`config.mk`:
```
export PLATFORM = asap7
export DESIGN_NAME = fpu_mantissa_multiplier_flat
export DESIGN_NICKNAME = d
export VERILOG_FILES = /design/src/rtl/fpu_pkg.sv /design/src/rtl/fpu_mantissa_multiplier_if.sv /design/src/rtl/fpu_exp_adder.sv /design/src/rtl/fpu_mantissa_multiplier.sv /design/src/flat_wrapper.sv
export SDC_FILE = /design/constraint.sdc
export NUM_CORES = 1
export LEC_CHECK = 0
export BUFFER_PORTS_ARGS = -buffer_cell BUFx2_ASAP7_75t_R
export CORE_MARGIN = 2
export CORE_UTILIZATION = 42
export CORNER = WC
export CTS_CLUSTER_DIAMETER = 20
export CTS_CLUSTER_SIZE = 20
export DETAILED_ROUTE_END_ITERATION = 8
export SYNTH_ARGS = -nofsm -noshare
export SYNTH_HDL_FRONTEND = slang
export SYNTH_SLANG_ARGS = --single-unit
```
`constraint.sdc`:
```
# times in ps, capacitances in fF
create_clock -name clk -period 850 [get_ports clk]
set_clock_uncertainty 15 [all_clocks]
set_input_delay 170 -clock clk [delete_from_list [all_inputs] [get_ports clk]]
set_output_delay 170 -clock clk [all_outputs]
set_load 3 [all_outputs]
```
`src/rtl/fpu_pkg.sv`:
```
// Shared FPU definitions: widths, bias, operand layout and multiplier states.
package fpu_pkg;

  localparam int unsigned MANT_W = 24;
  localparam int unsigned EXP_W  = 8;
  localparam int unsigned BIAS   = 127;

  // Signed width of ea+eb-BIAS: covers -125..383.
  localparam int unsigned SUM_W  = EXP_W + 2;

  // Largest biased exponent that is still finite.
  localparam logic signed [SUM_W-1:0] EXP_MAX = 10'sd254;

  typedef struct packed {
    logic              sign;
    logic [EXP_W-1:0]  exp;
    logic [MANT_W-2:0] frac;
  } fp32_t;

  typedef enum logic [1:0] {
    IDLE,
    MULT,
    DONE
  } mult_state_t;

endpackage

```
`src/rtl/fpu_mantissa_multiplier_if.sv`:
```
// Operand/result handshake bundle between the multiplier stage and its neighbours.
interface fpu_mantissa_multiplier_if;
  import fpu_pkg::*;

  logic              in_valid;
  logic              in_ready;
  logic [31:0]       op_a;
  logic [31:0]       op_b;
  logic              out_valid;
  logic              out_ready;
  logic              sign;
  logic [MANT_W-1:0] fraction;
  logic [EXP_W-1:0]  exponent;
  logic              sticky;
  logic              zero;
  logic              exp_overflow;
  logic              exp_underflow;

  modport master (
    output in_valid, op_a, op_b, out_ready,
    input  in_ready, out_valid, sign, fraction, exponent, sticky, zero,
           exp_overflow, exp_underflow
  );

  modport slave (
    input  in_valid, op_a, op_b, out_ready,
    output in_ready, out_valid, sign, fraction, exponent, sticky, zero,
           exp_overflow, exp_underflow
  );

endinterface

```
`src/rtl/fpu_exp_adder.sv`:
```
// Combinational biased-exponent adder with range flags; shared with the normalizer.
module fpu_exp_adder
  import fpu_pkg::*;
(
  input  logic [EXP_W-1:0]        ea,
  input  logic [EXP_W-1:0]        eb,
  output logic signed [SUM_W-1:0] sum,
  output logic                    exp_overflow,
  output logic                    exp_underflow,
  output logic                    zero
);

  // Sum, zero detect (denormals flush to zero) and flags, suppressed for zero results.
  always_comb begin
    sum           = signed'({2'b00, ea} + {2'b00, eb} - SUM_W'(BIAS));
    zero          = (ea == '0) || (eb == '0);
    exp_overflow  = !zero && ((sum > EXP_MAX) || (ea == '1) || (eb == '1));
    exp_underflow = !zero && (sum[SUM_W-1] || (sum == '0));
  end

endmodule

```
`src/rtl/fpu_mantissa_multiplier.sv`:
```
// Radix-2 shift-add mantissa multiplier: one multiplier bit per cycle, LSB first.
// Produces sign, biased exponent, product[47:24] and a sticky bit for the normalizer.
module fpu_mantissa_multiplier
  import fpu_pkg::*;
(
  input logic                      clk,
  input logic                      rst,
  fpu_mantissa_multiplier_if.slave bus
);

  localparam logic [4:0] LAST = 5'(MANT_W - 1);

  fp32_t                   a;
  fp32_t                   b;
  mult_state_t             state_q, state_d;
  logic                    rdy_q;
  logic                    accept;
  logic signed [SUM_W-1:0] sum;
  logic                    add_ovf, add_unf, add_zero;
  logic                    unused_sum_hi;

  logic [MANT_W-1:0]       mcand_q;
  logic [MANT_W-1:0]       mpl_q;
  logic [2*MANT_W-1:0]     acc_q, acc_d;
  logic [MANT_W:0]         psum;
  logic [4:0]              cnt_q;
  logic                    sign_q;
  logic [EXP_W-1:0]        exp_q;
  logic                    ovf_q, unf_q, zero_q;

  assign a      = bus.op_a;
  assign b      = bus.op_b;
  assign accept = bus.in_valid && bus.in_ready;

  fpu_exp_adder u_exp_adder (
    .ea            (a.exp),
    .eb            (b.exp),
    .sum           (sum),
    .exp_overflow  (add_ovf),
    .exp_underflow (add_unf),
    .zero          (add_zero)
  );

  // Only the low byte is forwarded; the flags already qualify the upper bits.
  assign unused_sum_hi = ^sum[SUM_W-1:EXP_W];

  // State register.
  always_ff @(posedge clk or posedge rst) begin
    if (rst) state_q <= IDLE;
    else     state_q <= state_d;
  end

  // Next-state logic; zero operands skip the iteration entirely.
  always_comb begin
    state_d = state_q;
    unique case (state_q)
      IDLE:    if (accept) state_d = add_zero ? DONE : MULT;
      MULT:    if (cnt_q == LAST) state_d = DONE;
      DONE:    if (bus.out_ready) state_d = IDLE;
      default: state_d = IDLE;
    endcase
  end

  // One shift-add step: add the multiplicand into the upper half, shift right.
  always_comb begin
    psum = {1'b0, acc_q[2*MANT_W-1:MANT_W]};
    if (mpl_q[0]) psum = psum + {1'b0, mcand_q};
    acc_d = {psum, acc_q[MANT_W-1:1]};
  end

  // Datapath: operand capture on accept, iteration in MULT, hold otherwise.
  always_ff @(posedge clk or posedge rst) begin
    if (rst) begin
      rdy_q   <= 1'b0;
      mcand_q <= '0;
      mpl_q   <= '0;
      acc_q   <= '0;
      cnt_q   <= '0;
      sign_q  <= 1'b0;
      exp_q   <= '0;
      ovf_q   <= 1'b0;
      unf_q   <= 1'b0;
      zero_q  <= 1'b0;
    end else begin
      // Holds in_ready low for the first cycle after reset release.
      rdy_q <= 1'b1;
      if (accept) begin
        mcand_q <= {1'b1, a.frac};
        mpl_q   <= {1'b1, b.frac};
        acc_q   <= '0;
        cnt_q   <= '0;
        sign_q  <= a.sign ^ b.sign;
        exp_q   <= add_zero ? '0 : sum[EXP_W-1:0];
        ovf_q   <= add_ovf;
        unf_q   <= add_unf;
        zero_q  <= add_zero;
      end else if (state_q == MULT) begin
        acc_q <= acc_d;
        mpl_q <= mpl_q >> 1;
        if (cnt_q != LAST) cnt_q <= cnt_q + 5'd1;
      end
    end
  end

  assign bus.in_ready      = (state_q == IDLE) && rdy_q;
  assign bus.out_valid     = (state_q == DONE);
  assign bus.sign          = sign_q;
  assign bus.fraction      = acc_q[2*MANT_W-1:MANT_W];
  assign bus.exponent      = exp_q;
  assign bus.sticky        = |acc_q[MANT_W-1:0];
  assign bus.zero          = zero_q;
  assign bus.exp_overflow  = ovf_q;
  assign bus.exp_underflow = unf_q;

endmodule

```
`src/flat_wrapper.sv`:
```
// flat-port wrapper written by rule: the top's interface ports become plain ports
module fpu_mantissa_multiplier_flat import fpu_pkg::*;
  (clk, rst, bus_in_valid, bus_op_a, bus_op_b, bus_out_ready, bus_in_ready, bus_out_valid, bus_sign, bus_fraction, bus_exponent, bus_sticky, bus_zero, bus_exp_overflow, bus_exp_underflow);
  fpu_mantissa_multiplier_if bus_i ();
  input logic clk;
  input logic rst;
  input wire logic [$bits(bus_i.in_valid)-1:0] bus_in_valid;
  input wire logic [$bits(bus_i.op_a)-1:0] bus_op_a;
  input wire logic [$bits(bus_i.op_b)-1:0] bus_op_b;
  input wire logic [$bits(bus_i.out_ready)-1:0] bus_out_ready;
  output wire logic [$bits(bus_i.in_ready)-1:0] bus_in_ready;
  output wire logic [$bits(bus_i.out_valid)-1:0] bus_out_valid;
  output wire logic [$bits(bus_i.sign)-1:0] bus_sign;
  output wire logic [$bits(bus_i.fraction)-1:0] bus_fraction;
  output wire logic [$bits(bus_i.exponent)-1:0] bus_exponent;
  output wire logic [$bits(bus_i.sticky)-1:0] bus_sticky;
  output wire logic [$bits(bus_i.zero)-1:0] bus_zero;
  output wire logic [$bits(bus_i.exp_overflow)-1:0] bus_exp_overflow;
  output wire logic [$bits(bus_i.exp_underflow)-1:0] bus_exp_underflow;
  assign bus_i.in_valid = bus_in_valid;
  assign bus_i.op_a = bus_op_a;
  assign bus_i.op_b = bus_op_b;
  assign bus_i.out_ready = bus_out_ready;
  assign bus_in_ready = bus_i.in_ready;
  assign bus_out_valid = bus_i.out_valid;
  assign bus_sign = bus_i.sign;
  assign bus_fraction = bus_i.fraction;
  assign bus_exponent = bus_i.exponent;
  assign bus_sticky = bus_i.sticky;
  assign bus_zero = bus_i.zero;
  assign bus_exp_overflow = bus_i.exp_overflow;
  assign bus_exp_underflow = bus_i.exp_underflow;
  fpu_mantissa_multiplier u_core (.clk(clk), .rst(rst), .bus(bus_i));
endmodule
```
# == Word level (Yosys, flattened, before mapping) ==
# Cells that the tools add are included.
# totals
in_bits,68
reg_bits,116
word_cells,58
output_inout_bits,39
# op_classes
eq_ne,9
add_sub_neg,4
bitwise_logic,1
n_mux,14
magnitude_cmp,1
reduce_logical,18
# op_table
cell,n
48-bit 2-to-1 mux,2
24-bit 2-to-1 mux,2
24-bit by 24-bit adder with 25-bit output,1
25-bit 2-to-1 mux,1
24-bit OR reduction,1
"8-bit equality test, second input constant",2
8-bit logical NOT,2
5-bit 2-to-1 mux,3
"10-bit by 9-bit greater-than comparator with 1-bit output, second input constant",1
10-bit logical NOT,1
"10-bit by 7-bit subtractor with 10-bit output, second input constant",1
8-bit by 8-bit adder with 9-bit output,1
2-bit 2-to-1 mux,4
8-bit 2-to-1 mux,1
2-bit case mux with 3 select lines,1
"5-bit by 1-bit adder with 5-bit output, second input constant",1
"5-bit equality test, second input constant",1
"5-bit != test, second input constant",1
1-bit logical AND,4
1-bit logical OR,4
"2-bit by 1-bit != test with 1-bit output, second input constant",2
2-bit nonzero test,2
3-bit AND reduction,1
"2-bit by 1-bit equality test with 1-bit output, second input constant",1
other kinds (6),6

# == Depth between registers and ports, before layout ==
# Gate-level depths: netlist of the first run.
# depth
word_depth,6
depth_mapped,12
mapped_depth_nobuf,11

# == Hierarchy ==
# Synthesis of the first run repeated with hierarchy kept, for this count alone.
# unflattened
cells_unflattened,859
area_unflattened_um2,116.567
# modules_own_cells
module,area_each_um2,instances,cells_each,seq_area_each_um2
fpu_mantissa_multiplier,106.638,1,776,43.973
fpu_exp_adder,9.929,1,83,0.000

# == Worst setup path after synthesis of the first run ==
# OpenSTA, ideal clock, no wires.
# synth_timing
path_kind,flip-flop to flip-flop
start,register u_core.acc_q[24]
end,register u_core.acc_q[47]
synth_period_minus_slack_ps,622.9
arrival_ps,574.6
setup_slack_ps,227.1
setup_time_ps,33.3
n_path_buf,1
stages_incl_launch_ff,13
t_required_ps,801.7
path_cell_list,DFFASRHQNx1 > NOR2x1 > FAx1 > MAJx2 > MAJx2 > OA21x2 > OA21x2 > OA31x2 > OAI21x1 > AO21x1 > AO221x1 > AO32x1 > BUFx2
# synth_via
elab_chain_len,4
# synth_rtl
element,line_no,rtl
from (decl),fpu_mantissa_multiplier.sv:24,"logic [2*MANT_W-1:0] acc_q, acc_d;"
from (signal assigned),fpu_mantissa_multiplier.sv:77,acc_q <= '0;
from (signal assigned),fpu_mantissa_multiplier.sv:90,acc_q <= '0;
from (signal assigned),fpu_mantissa_multiplier.sv:98,acc_q <= acc_d;
24-bit by 24-bit adder with 25-bit output,fpu_mantissa_multiplier.sv:67,"if (mpl_q[0]) psum = psum + {1'b0, mcand_q};"
25-bit 2-to-1 mux,fpu_mantissa_multiplier.sv:67,
48-bit 2-to-1 mux,fpu_mantissa_multiplier.sv:97,end else if (state_q == MULT) begin
48-bit 2-to-1 mux,fpu_mantissa_multiplier.sv:87,if (accept) begin
# Every way passes these cells. The select of a mux whose other input is x is not followed.
# A chain may end at the register's enable or synchronous reset.

# == Final worst setup path of the first run ==
# Ends and elaborated chain as after synthesis.

==> flow_summary_export.csv, run 1 <==
group,metric,value,unit
global_routing,grt_max_degree,65,
clock_tree,cts.htree.levels,4,
setup_path,setup.worst_path.start_class,"flip-flop",
floorplanning,core,257,um2
place,portBuffers,106,
routing,first_iter_violations,180,
layout,nNetsFinal,1013,
setup_path,path_class,"flip-flop to flip-flop",
floorplanning,std_cell_rows,59,
logic_synthesis,yosysWarnings,1,
floorplanning,die_h,20.2,um
setup_path,crit_family,"compound AO/OA/AOI/OAI gates",
routing,wl_per_cell,2.09,um
setup_path,crit_required,923,ps
logic_synthesis,synthArstFlopShare,100,%
place,dp_hpwl,1590,um
clock_tree,cts_resized,0,
global_routing,grt_use_total,6.61,%
logic_synthesis,yosys_register_bits,116,
sta,min_period,641,ps
power,p_leak,1.23,uW
floorplanning,die_w,20.2,um
logic_synthesis,yosysSeqAreaShare,39.8,%
sta,slew_headroom,22.6,%
place,place.gp.congestion,0.537,
layout,syn2layout_area_growth,14.0,%
clock_tree,cts_root_buf,"BUFx4",
clock_tree,clock_sinks,116,
routing,ant_nets,0,
sta,setup_slack,209,ps
sta,setup_violations,0,
power,power.share.clock,18.8,%
floorplanning,io_pins,107,
floorplanning,initial_utilization,42.9,%
sta,final-hold-violation-count,0,
clock_tree,clk_pin_slew_worst_paths,22,ps
routing,totalWireLength,2240,um
routing,vias_per_cell,7.14,
clock_tree,cts_setup_buffers,0,
logic_synthesis,syn-instance-count,789,
clock_tree,hold_buffers,0,
routing,drc,0,
power,total_power,815,uW
routing,num_vias,7679,
status,outcome,"complete, no violations",
global_routing,grt.overflow.total,0,
sta,fmax,1560,MHz
setup_path,worstPathMaxFanout,5,
sta,setup_tns,0,ps
clock_tree,clk_path_buf_depth,2,
layout,instances_no_fill,1075,
setup_path,worst_path_max_delay_cell,"DFFASRHQNx1",
layout,drive_gt1_share,34.2,%
setup_path,worstPathArrival,714,ps
power,p_sw,318,uW
logic_synthesis,postSynth.topFlopCell,"DFFASRHQNx1",
power,combPwrFrac,52.2,%
place,dp_cells,1043,
global_routing,grt_pass1_wl,3580,um
power,p_seq_share,29.0,%
power,switching_share,39.1,%
min_path,min_path_type,"flip-flop to flip-flop",
floorplanning,fp.dieArea,408,um2
logic_synthesis,synth_area_per_cell,0.140,um2
sta,drv_slew,0,
clock_tree,cts_tree,"done",
routing,drt_first_pass_iters,4,
power,intPower,495,uW
power,p_per_area,6480,nW/um2
logic_synthesis,synth_area,110,um2
setup_path,path_cells,"NOR2x1 > FAx1 > MAJx2 > MAJx2 > OA21x2 > OA21x2 > OA31x2 > OAI21x1 > AO21x1 > AO221x1 > AO32x1",
logic_synthesis,ys_types,42,
setup_path,cpPeakStageDelay,120,ps
setup_path,reg2reg_slack,209,ps
clock_tree,worstSkewPairLatency,123,ps
flow_run,drv_cap,0,
sta,worstMarginPinSlew,248,ps
power,ir_worst_vdd,0.00264,V
global_routing,grt_pass1_vias,6892,
setup_path,endpoint_kind,"flip-flop",
clock_tree,numCtsBuffers,17,
sta,fin_crit_sh,75.4,%
place,preCtsSetupSlack,180,ps
sta,rsz0062_at_grt,"no",
setup_path,cp_num_buf_inv,0,
layout,antenna_cells,0,
## cells in the final DEF (no fill, tap or decap), types with 3 or more instances in the layout
cell type	count
AND4x1	14
AND3x1	11
XOR2x2	26
AO221x1	4
MAJx2	23
AND5x1	5
OR2x2	26
BUFx8	4
BUFx2	111
AOI21x1	9
NAND3x1	5
DFFASRHQNx1	116
BUFx3	3
AND2x2	15
TIEHIx1	117
INVx4	4
NOR2x1	9
AO32x1	49
AOI22x1	3
XNOR2x2	30
NAND2x1	43
OR4x1	11
BUFx10	21
OA211x2	5
OA22x2	3
OA21x2	42
OAI22x1	6
XNOR2x1	3
AO21x1	35
OR3x1	57
OAI21x1	45
INVx1	81
## per-stage QoR
| step | area (um2) | hold slack (ps) | util (%) |
|---|---|---|---|
| after floorplan | 115 | 64.0 | - |
| after detailed placement | 120 | 67.0 | 46.8 |
| after global routing | 126 | 58.0 | 48.9 |
| after CTS | 126 | 62.1 | 48.9 |
| final | 126 | 64.5 | 48.9 |
| after global placement | 120 | 67.6 | 46.8 |
## layout make-up
cell class,count,area (um2)
Clock buffer,28,5.23
Clock inverter,4,0.335
Fill cell,1431,131
Inverter,82,3.63
Multi-Input combinational cell,496,55.7
Sequential cell,116,44.0
Tap cell,118,3.44
Tie cell,117,5.12
Timing Repair Buffer,114,8.44
## Yosys cell counts (3+ instances only)
| library cell | instances | area, um2 |
|---|---|---|
| OA211x2 | 5 | 0.583 |
| OR2x2 | 26 | 2.27 |
| MAJx2 | 23 | 3.02 |
| NOR2x1 | 9 | 0.787 |
| AOI22x1 | 3 | 0.437 |
| AND2x2 | 15 | 1.31 |
| AO21x1 | 35 | 3.06 |
| OA22x2 | 3 | 0.437 |
| AND3x1 | 11 | 0.962 |
| AND4x1 | 14 | 1.43 |
| XNOR2x2 | 30 | 4.81 |
| NAND3x1 | 5 | 0.802 |
| AND5x1 | 5 | 0.583 |
| OAI21x1 | 45 | 5.25 |
| OAI22x1 | 6 | 0.875 |
| AO32x1 | 49 | 5.72 |
| INVx1 | 82 | 3.59 |
| AO221x1 | 4 | 0.583 |
| DFFASRHQNx1 | 116 | 44.0 |
| AOI21x1 | 9 | 1.05 |
| BUFx2 | 86 | 6.27 |
| NAND2x1 | 43 | 3.76 |
| OR3x1 | 57 | 4.99 |
| XOR2x2 | 26 | 4.17 |
| OA21x2 | 42 | 4.29 |
| OR4x1 | 11 | 1.12 |
| BUFx3 | 5 | 0.437 |
| XNOR2x1 | 3 | 0.525 |
## cells by family after synthesis
kind of cell	share of synthesized area, %
AO/OA/AOI/OAI	21.7
XOR/XNOR	8.61
adder cells (fa/ha/maj)	2.92
buffers and inverters	9.67
flip-flops	39.8
other	0.0396
AND/OR/NAND/NOR	17.2
## power by group through the flow
stage	Combinational [uW]	Sequential [uW]	Clock [uW]
6_report	425	236	153
5_1_grt	449	241	160
4_1_cts	428	237	155
3_5_place_dp	426	239	0
3_3_place_gp	425	239	0
2_1_floorplan	413	221	0
## final timing paths
kind                                              startpoint                            endpoint  cells past startpoint
worst max-delay path            u_core.acc_q[24]$_DFFE_PP0P_        u_core.acc_q[47]$_DFFE_PP0P_                     11
worst min-delay path            u_core.acc_q[21]$_DFFE_PP0P_        u_core.acc_q[20]$_DFFE_PP0P_                      1
worst max register to register  u_core.acc_q[24]$_DFFE_PP0P_        u_core.acc_q[47]$_DFFE_PP0P_                     11
worst min register to register  u_core.acc_q[21]$_DFFE_PP0P_        u_core.acc_q[20]$_DFFE_PP0P_                      1
max in group asynchronous                                rst        u_core.mpl_q[14]$_DFFE_PP0P_                      3
min in group asynchronous                                rst  u_core.bus.exponent[4]$_DFFE_PP0P_                      2
## sequential cells by signal, indices dropped and copies added (netlist names)
name and cells:
u_core.acc_q 48, u_core.mcand_q 24, u_core.mpl_q 24, u_core.bus.exponent 8, u_core.cnt_q 5, u_core.state_q 2
u_core.bus.exp_overflow 1, u_core.bus.exp_underflow 1, u_core.bus.sign 1, u_core.bus.zero 1, u_core.rdy_q 1
## metal layers
| metal | global-route usage, % | up-vias | routed length [um] |
|---|---|---|---|
| M1 | - | 2904 | - |
| M2 | 15.5 | 4330 | 924 |
| M3 | 12.3 | 359 | 1040 |
| M4 | 2.26 | 86 | 169 |
| M5 | 2.40 | 0 | 107 |
| M6 | 0 | 0 | 0 |
| M7 | 0 | - | 0 |
No activity file was read; power rests on OpenSTA's default activity.
==> inputs of run 2 (changes only) <==
--- a/config.mk
+++ b/config.mk
@@ -5,6 +5,7 @@
 export SDC_FILE = /design/constraint.sdc
 export NUM_CORES = 1
 export LEC_CHECK = 0
+export ABC_AREA = 1
 export BUFFER_PORTS_ARGS = -buffer_cell BUFx2_ASAP7_75t_R
 export CORE_MARGIN = 2
 export CORE_UTILIZATION = 42
==> constraint.sdc (replaced) <==
# times in ps, capacitances in fF
create_clock -name clk -period 580 [get_ports clk]
set_clock_uncertainty 15 [all_clocks]
set_input_delay 116 -clock clk [delete_from_list [all_inputs] [get_ports clk]]
set_output_delay 116 -clock clk [all_outputs]
set_load 3 [all_outputs]
==> flow_summary_export.csv, run 2 <==
group,metric,value,unit
status,outcome,"complete, no violations",
routing,first_iter_violations,227,
logic_synthesis,ys_types,40,
setup_path,reg2regPathDepth,10,
clock_tree,cts_root_buf,"BUFx4",
global_routing,grt_pass1_vias,7646,
sta,hold_ws,6.54,ps
min_path,whs_path_depth,2,
routing,vias_per_cell,6.70,
routing,ant_nets,0,
floorplanning,core,276,um2
setup_path,r2r_end,"u_core.acc_q[33]$_DFFE_PP0P_",
sta,rsz0062_at_grt,"no",
power,p_seq_share,26.2,%
power,p_sw,602,uW
logic_synthesis,yosys_register_bits,116,
power,p_per_area,10100,nW/um2
logic_synthesis,yosysWarnings,1,
layout,top_regs,"u_core.acc_q (48), u_core.mcand_q (24), u_core.mpl_q (24)",
min_path,min_path_type,"primary input to flip-flop",
power,intPower,763,uW
clock_tree,numCtsBuffers,17,
logic_synthesis,synth.most_common_cell,"INVx1",
setup_path,setup.worst_path.start_class,"flip-flop",
setup_path,endpoint_kind,"output port",
place,dp_cells,1201,
sta,setup_violations,0,
power,p_leak,1.25,uW
setup_path,worstPathArrival,428,ps
routing,totalWireLength,2490,um
min_path,hold_end,"u_core.mcand_q[12]$_DFFE_PP0P_",
logic_synthesis,synth_area_leader_cell,"DFFASRHQNx1",
clock_tree,cts_tree,"done",
layout,layout_commonest_cell,"INVx1",
routing,drc,0,
logic_synthesis,postSynth.topFlopCell,"DFFASRHQNx1",
clock_tree,clk_path_buf_depth,2,
clock_tree,clk_pin_slew_worst_paths,23,ps
setup_path,crit_required,449,ps
layout,drive_gt1_share,23.7,%
logic_synthesis,yosysSeqAreaShare,36.9,%
sta,drv_slew,0,
setup_path,worstPathMaxFanout,28,
routing,num_vias,8287,
power,ir_worst_vdd,0.00302,V
sta,worstMarginPinSlew,303,ps
clock_tree,clock_sinks,116,
power,switching_share,44.1,%
setup_path,r2r-start,"u_core.acc_q[25]$_DFFE_PP0P_",
floorplanning,die_w,20.8,um
logic_synthesis,syn-instance-count,928,
routing,wl_per_cell,2.02,um
place,dp_hpwl,1890,um
sta,fmax,1790,MHz
layout,largest_reg_flops,48,
global_routing,grt.overflow.total,0,
flow_run,drv_cap,0,
routing,drt_first_pass_iters,4,
sta,final-hold-violation-count,0,
layout,nFillCells,1559,
global_routing,grt_use_total,7.01,%
floorplanning,die_h,20.8,um
place,portBuffers,106,
layout,antenna_cells,0,
logic_synthesis,synth_area,119,um2
layout,final_cell_mix,"INVx1 (152), BUFx2 (121), TIEHIx1 (117), DFFASRHQNx1 (116), AO21x1 (85)",
setup_path,path_class,"flip-flop to output port",
clock_tree,worstSkewPairLatency,124,ps
sta,slew_headroom,5.23,%
floorplanning,io_pins,107,
power,combPwrFrac,58.0,%
global_routing,grt_max_degree,77,
logic_synthesis,synth_common_cells,"INVx1 (153), DFFASRHQNx1 (116), AO21x1 (85)",
layout,syn2layout_area_growth,13.9,%
power,power.share.clock,15.8,%
floorplanning,initial_utilization,43.2,%
min_path,hold_start,"bus_op_a[12]",
clock_tree,cts.htree.levels,4,
logic_synthesis,synth_top_cell_area_share,36.9,%
floorplanning,std_cell_rows,61,
logic_synthesis,synth_area_per_cell,0.128,um2
place,place.gp.congestion,0.549,
setup_path,reg2reg_slack,44,ps
global_routing,grt_pass1_wl,3940,um
logic_synthesis,synthArstFlopShare,100,%
layout,top_register,"u_core.acc_q",
layout,instances_no_fill,1236,
floorplanning,fp.dieArea,434,um2
sta,min_period,559,ps
sta,fin_crit_sh,96.4,%
logic_synthesis,synth_area_leaders,"DFFASRHQNx1 (37%), OAI21x1 (6.3%), AO21x1 (6.2%), NOR2x1 (6.0%), INVx1 (5.6%)",
sta,setup_tns,0,ps
layout,nNetsFinal,1170,
clock_tree,cts_setup_buffers,0,
[run 2: worst max-delay path, cell delays in order, from the launching register on]
cell	delay, ps
DFFASRHQNx1	106
INVx1	27
OR3x1	47
INVx1	24
BUFx6f	47
BUFx2	49
[run 2: per-stage QoR]
stage / total power (uW) / area, um2 / util [%] / worst slack [ps]
final: 1370 / 136 / 49.2 / 21.1
after global routing: 1430 / 136 / 49.2 / 2.29
after CTS: 1380 / 135 / 49.1 / 1.57
after detailed placement: 1160 / 130 / 47.2 / 44.9
after global placement: 1150 / 130 / 47.2 / 53.1
after floorplan: 1080 / 124 / - / 87.1
[run 2: repair_timing]
item / 4_1_cts / 5_1_grt
hold endpoints to repair: 0 / 3
hold buffers: 0 / 3
setup endpoints to repair: 1 / 2
resized for setup: 3 / 3
[run 2: how the worst max path moves through the flow]
stage | start | to | slack [ps] | depth (start not counted)
floorplan | u_core.acc_q[25]$_DFFE_PP0P_ | u_core.acc_q[33]$_DFFE_PP0P_ | 87 | 10
global placement | bus_op_a[24] | u_core.bus.exponent[7]$_DFFE_PP0P_ | 53 | 11
detailed placement | bus_op_a[24] | u_core.bus.exponent[7]$_DFFE_PP0P_ | 45 | 11
CTS | u_core.state_q[0]$_DFFE_PP0P_ | bus_in_ready | 2 | 5
global route | u_core.state_q[0]$_DFFE_PP0P_ | bus_in_ready | 2 | 5
finish | u_core.state_q[0]$_DFFE_PP0P_ | bus_in_ready | 21 | 5
[run 2: layout make-up]
cell class | instances | area [um2] | area share [%]
flip-flops and latches | 116 | 44.0 | 32.4
repair buffers | 127 | 9.56 | 7.05
well taps | 122 | 3.56 | 2.62
clock buffers | 24 | 4.58 | 3.37
clock inverters | 8 | 0.758 | 0.559
multi-input cells | 566 | 61.2 | 45.1
tie cells | 117 | 5.12 | 3.77
inverters | 156 | 6.94 | 5.11
[run 2: metal layers]
metal	share of wire [%]	wire length (um)	global-route usage, %
M3	48	1200	13.8
M7	0	0	0
M6	0	0	0
M5	4.3	108	2.37
M4	8.0	199	2.40
M2	39	984	15.7
[run 2: cell families (layout without fill, tap and decap cells)]
logic type / count (synthesis) / in the layout / synth area share, %
AO/OA/AOI/OAI: 271 / 271 / 25.1
XOR/XNOR: 48 / 48 / 6.50
adder cells (fa/ha/maj): 2 / 2 / 0.281
buffers and inverters: 245 / 315 / 11.7
flip-flops: 116 / 116 / 36.9
other: 1 / 117 / 0.0367
AND/OR/NAND/NOR: 245 / 245 / 19.4
[run 2: power by group through the flow]
stage	Combinational [uW]	Sequential (uW)	Clock [uW]
finish	792	358	216
global route	840	364	226
detailed placement	796	361	0
global placement	794	361	0
CTS	799	359	219
floorplan	728	350	0
==> inputs of run 3 (changes only) <==
==> constraint.sdc (replaced) <==
# times in ps, capacitances in fF
create_clock -name clk -period 580 [get_ports clk]
set_clock_uncertainty 15 [all_clocks]
set_input_delay 116 -clock clk [delete_from_list [all_inputs] [get_ports clk]]
set_output_delay 116 -clock clk [all_outputs]
set_load 10 [all_outputs]
==> flow_summary_export.csv, run 3 (synthesis results as in run 2) <==
group,metric,value,unit
floorplanning,fp.dieArea,434,um2
floorplanning,die_w,20.8,um
layout,antenna_cells,0,
clock_tree,cts_tree,"done",
layout,nNetsFinal,1188,
min_path,min_path_type,"primary input to flip-flop",
routing,first_iter_violations,221,
sta,min_period,565,ps
place,dp_hpwl,1900,um
clock_tree,worstSkewPairLatency,130,ps
sta,worstMarginPinSlew,235,ps
power,ir_worst_vdd,0.00285,V
clock_tree,clk_pin_slew_worst_paths,25,ps
global_routing,grt_pass1_vias,7688,
clock_tree,cts.htree.levels,4,
layout,syn2layout_area_growth,15.3,%
routing,ant_nets,0,
routing,totalWireLength,2520,um
floorplanning,die_h,20.8,um
layout,largest_reg_flops,48,
layout,layout_commonest_cell,"INVx1",
power,p_per_area,10500,nW/um2
layout,top_regs,"u_core.acc_q (48), u_core.mcand_q (24), u_core.mpl_q (24)",
clock_tree,clk_path_buf_depth,2,
routing,vias_per_cell,6.68,
sta,fin_crit_sh,97.5,%
floorplanning,core,276,um2
routing,wl_per_cell,2.01,um
setup_path,endpoint_kind,"output port",
layout,nFillCells,1560,
setup_path,reg2reg_slack,47,ps
place,dp_cells,1200,
layout,final_cell_mix,"INVx1 (152), BUFx2 (137), TIEHIx1 (117), DFFASRHQNx1 (116), AO21x1 (85)",
clock_tree,numCtsBuffers,17,
sta,fmax,1770,MHz
sta,slew_headroom,26.6,%
setup_path,path_class,"flip-flop to output port",
layout,multi_input_area,61.2,um2
layout,final_design_area_no_fill,137,um2
routing,drc,0,
clock_tree,cts_root_buf,"BUFx4",
routing,num_vias,8375,
setup_path,worstPathMaxFanout,27,
status,outcome,"complete, no violations",
place,place.gp.congestion,0.557,
setup_path,setup.worst_path.start_class,"flip-flop",
sta,setup_tns,0,ps
floorplanning,io_pins,107,
clock_tree,clock_sinks,116,
setup_path,path_cells,"INVx1 > BUFx3 > NOR2x1 > BUFx2",
layout,top_register,"u_core.acc_q",
global_routing,grt_use_total,7.05,%
setup_path,worstPathArrival,434,ps
global_routing,grt_max_degree,68,
setup_path,worst_path_max_delay_cell,"DFFASRHQNx1",
flow_run,drv_cap,0,
floorplanning,initial_utilization,43.2,%
place,portBuffers,106,
layout,instances_no_fill,1254,
setup_path,crit_required,449,ps
global_routing,grt_pass1_wl,3980,um
setup_path,cpPeakStageDelay,112,ps
layout,drive_gt1_share,24.9,%
place,place_area,130,um2
power,p_leak,1.26,uW
sta,drv_slew,0,
routing,drt_first_pass_iters,4,
floorplanning,std_cell_rows,61,
global_routing,grt.overflow.total,0,
sta,setup_violations,0,
layout,seqCellArea,44.0,um2
sta,rsz0062_at_grt,"yes",
sta,final-hold-violation-count,0,
run 3: layout make-up:
type	count	area share, %
clock inverter	14	1.52
inverter	156	5.05
sequential	116	32.0
clock buffer	18	2.60
timing repair buffer	145	7.95
tie	117	3.73
tap	122	2.59
multi-input combinational	566	44.5
run 3: final timing paths:
check / from / end / depth (start not counted)
max in group asynchronous: rst / u_core.bus.exponent[7]$_DFFE_PP0P_ / 3
max: u_core.state_q[0]$_DFFE_PP0P_ / bus_out_valid / 4
min: bus_op_b[0] / u_core.mpl_q[0]$_DFFE_PP0P_ / 2
min reg2reg: u_core.acc_q[0]$_DFFE_PP0P_ / u_core.acc_q[0]$_DFFE_PP0P_ / 1
max reg2reg: u_core.acc_q[25]$_DFFE_PP0P_ / u_core.acc_q[33]$_DFFE_PP0P_ / 10
min in group asynchronous: rst / u_core.acc_q[5]$_DFFE_PP0P_ / 2
run 3: layer usage:
| layer | routed length, um | GRT usage (%) |
|---|---|---|
| M2 | 992 | 15.7 |
| M3 | 1210 | 13.9 |
| M4 | 201 | 2.36 |
| M5 | 108 | 2.54 |
| M6 | 0 | 0 |
| M7 | 0 | 0 |
run 3: where the power goes:
part / switching (uW) / leakage [uW] / internal [uW]
logic: 536 / 0.907 / 347
registers: 71.4 / 0.253 / 286
clock network: 93.6 / 0.0987 / 113
total: 701 / 1.26 / 747
run 3: metrics by stage:
| stage | power (uW) | utilization [%] | setup slack (ps) | hold slack (ps) |
|---|---|---|---|---|
| after global placement | 1240 | 47.1 | 51.0 | 69.0 |
| after CTS | 1460 | 49.2 | 5.19 | 1.76 |
| final | 1450 | 49.8 | 14.6 | 9.57 |
| after floorplan | 1170 | - | 87.1 | 64.1 |
| after detailed placement | 1240 | 47.1 | 45.0 | 67.7 |
| after global routing | 1510 | 49.8 | -4.56 | 3.56 |
run 3: critical path, delay by kind of cell, from the launching register on:
kind                   cells  cell delay [ps]
and+or+nand+nor            1               29
buffers and inverters      3              155
DFF                        1              112
run 3: what timing repair did:
item,CTS,global route
endpoints found under the hold margin,0,21
endpoints found under the setup margin,2,3
setup buffers,0,1
resized for setup,8,3
hold buffers,0,21
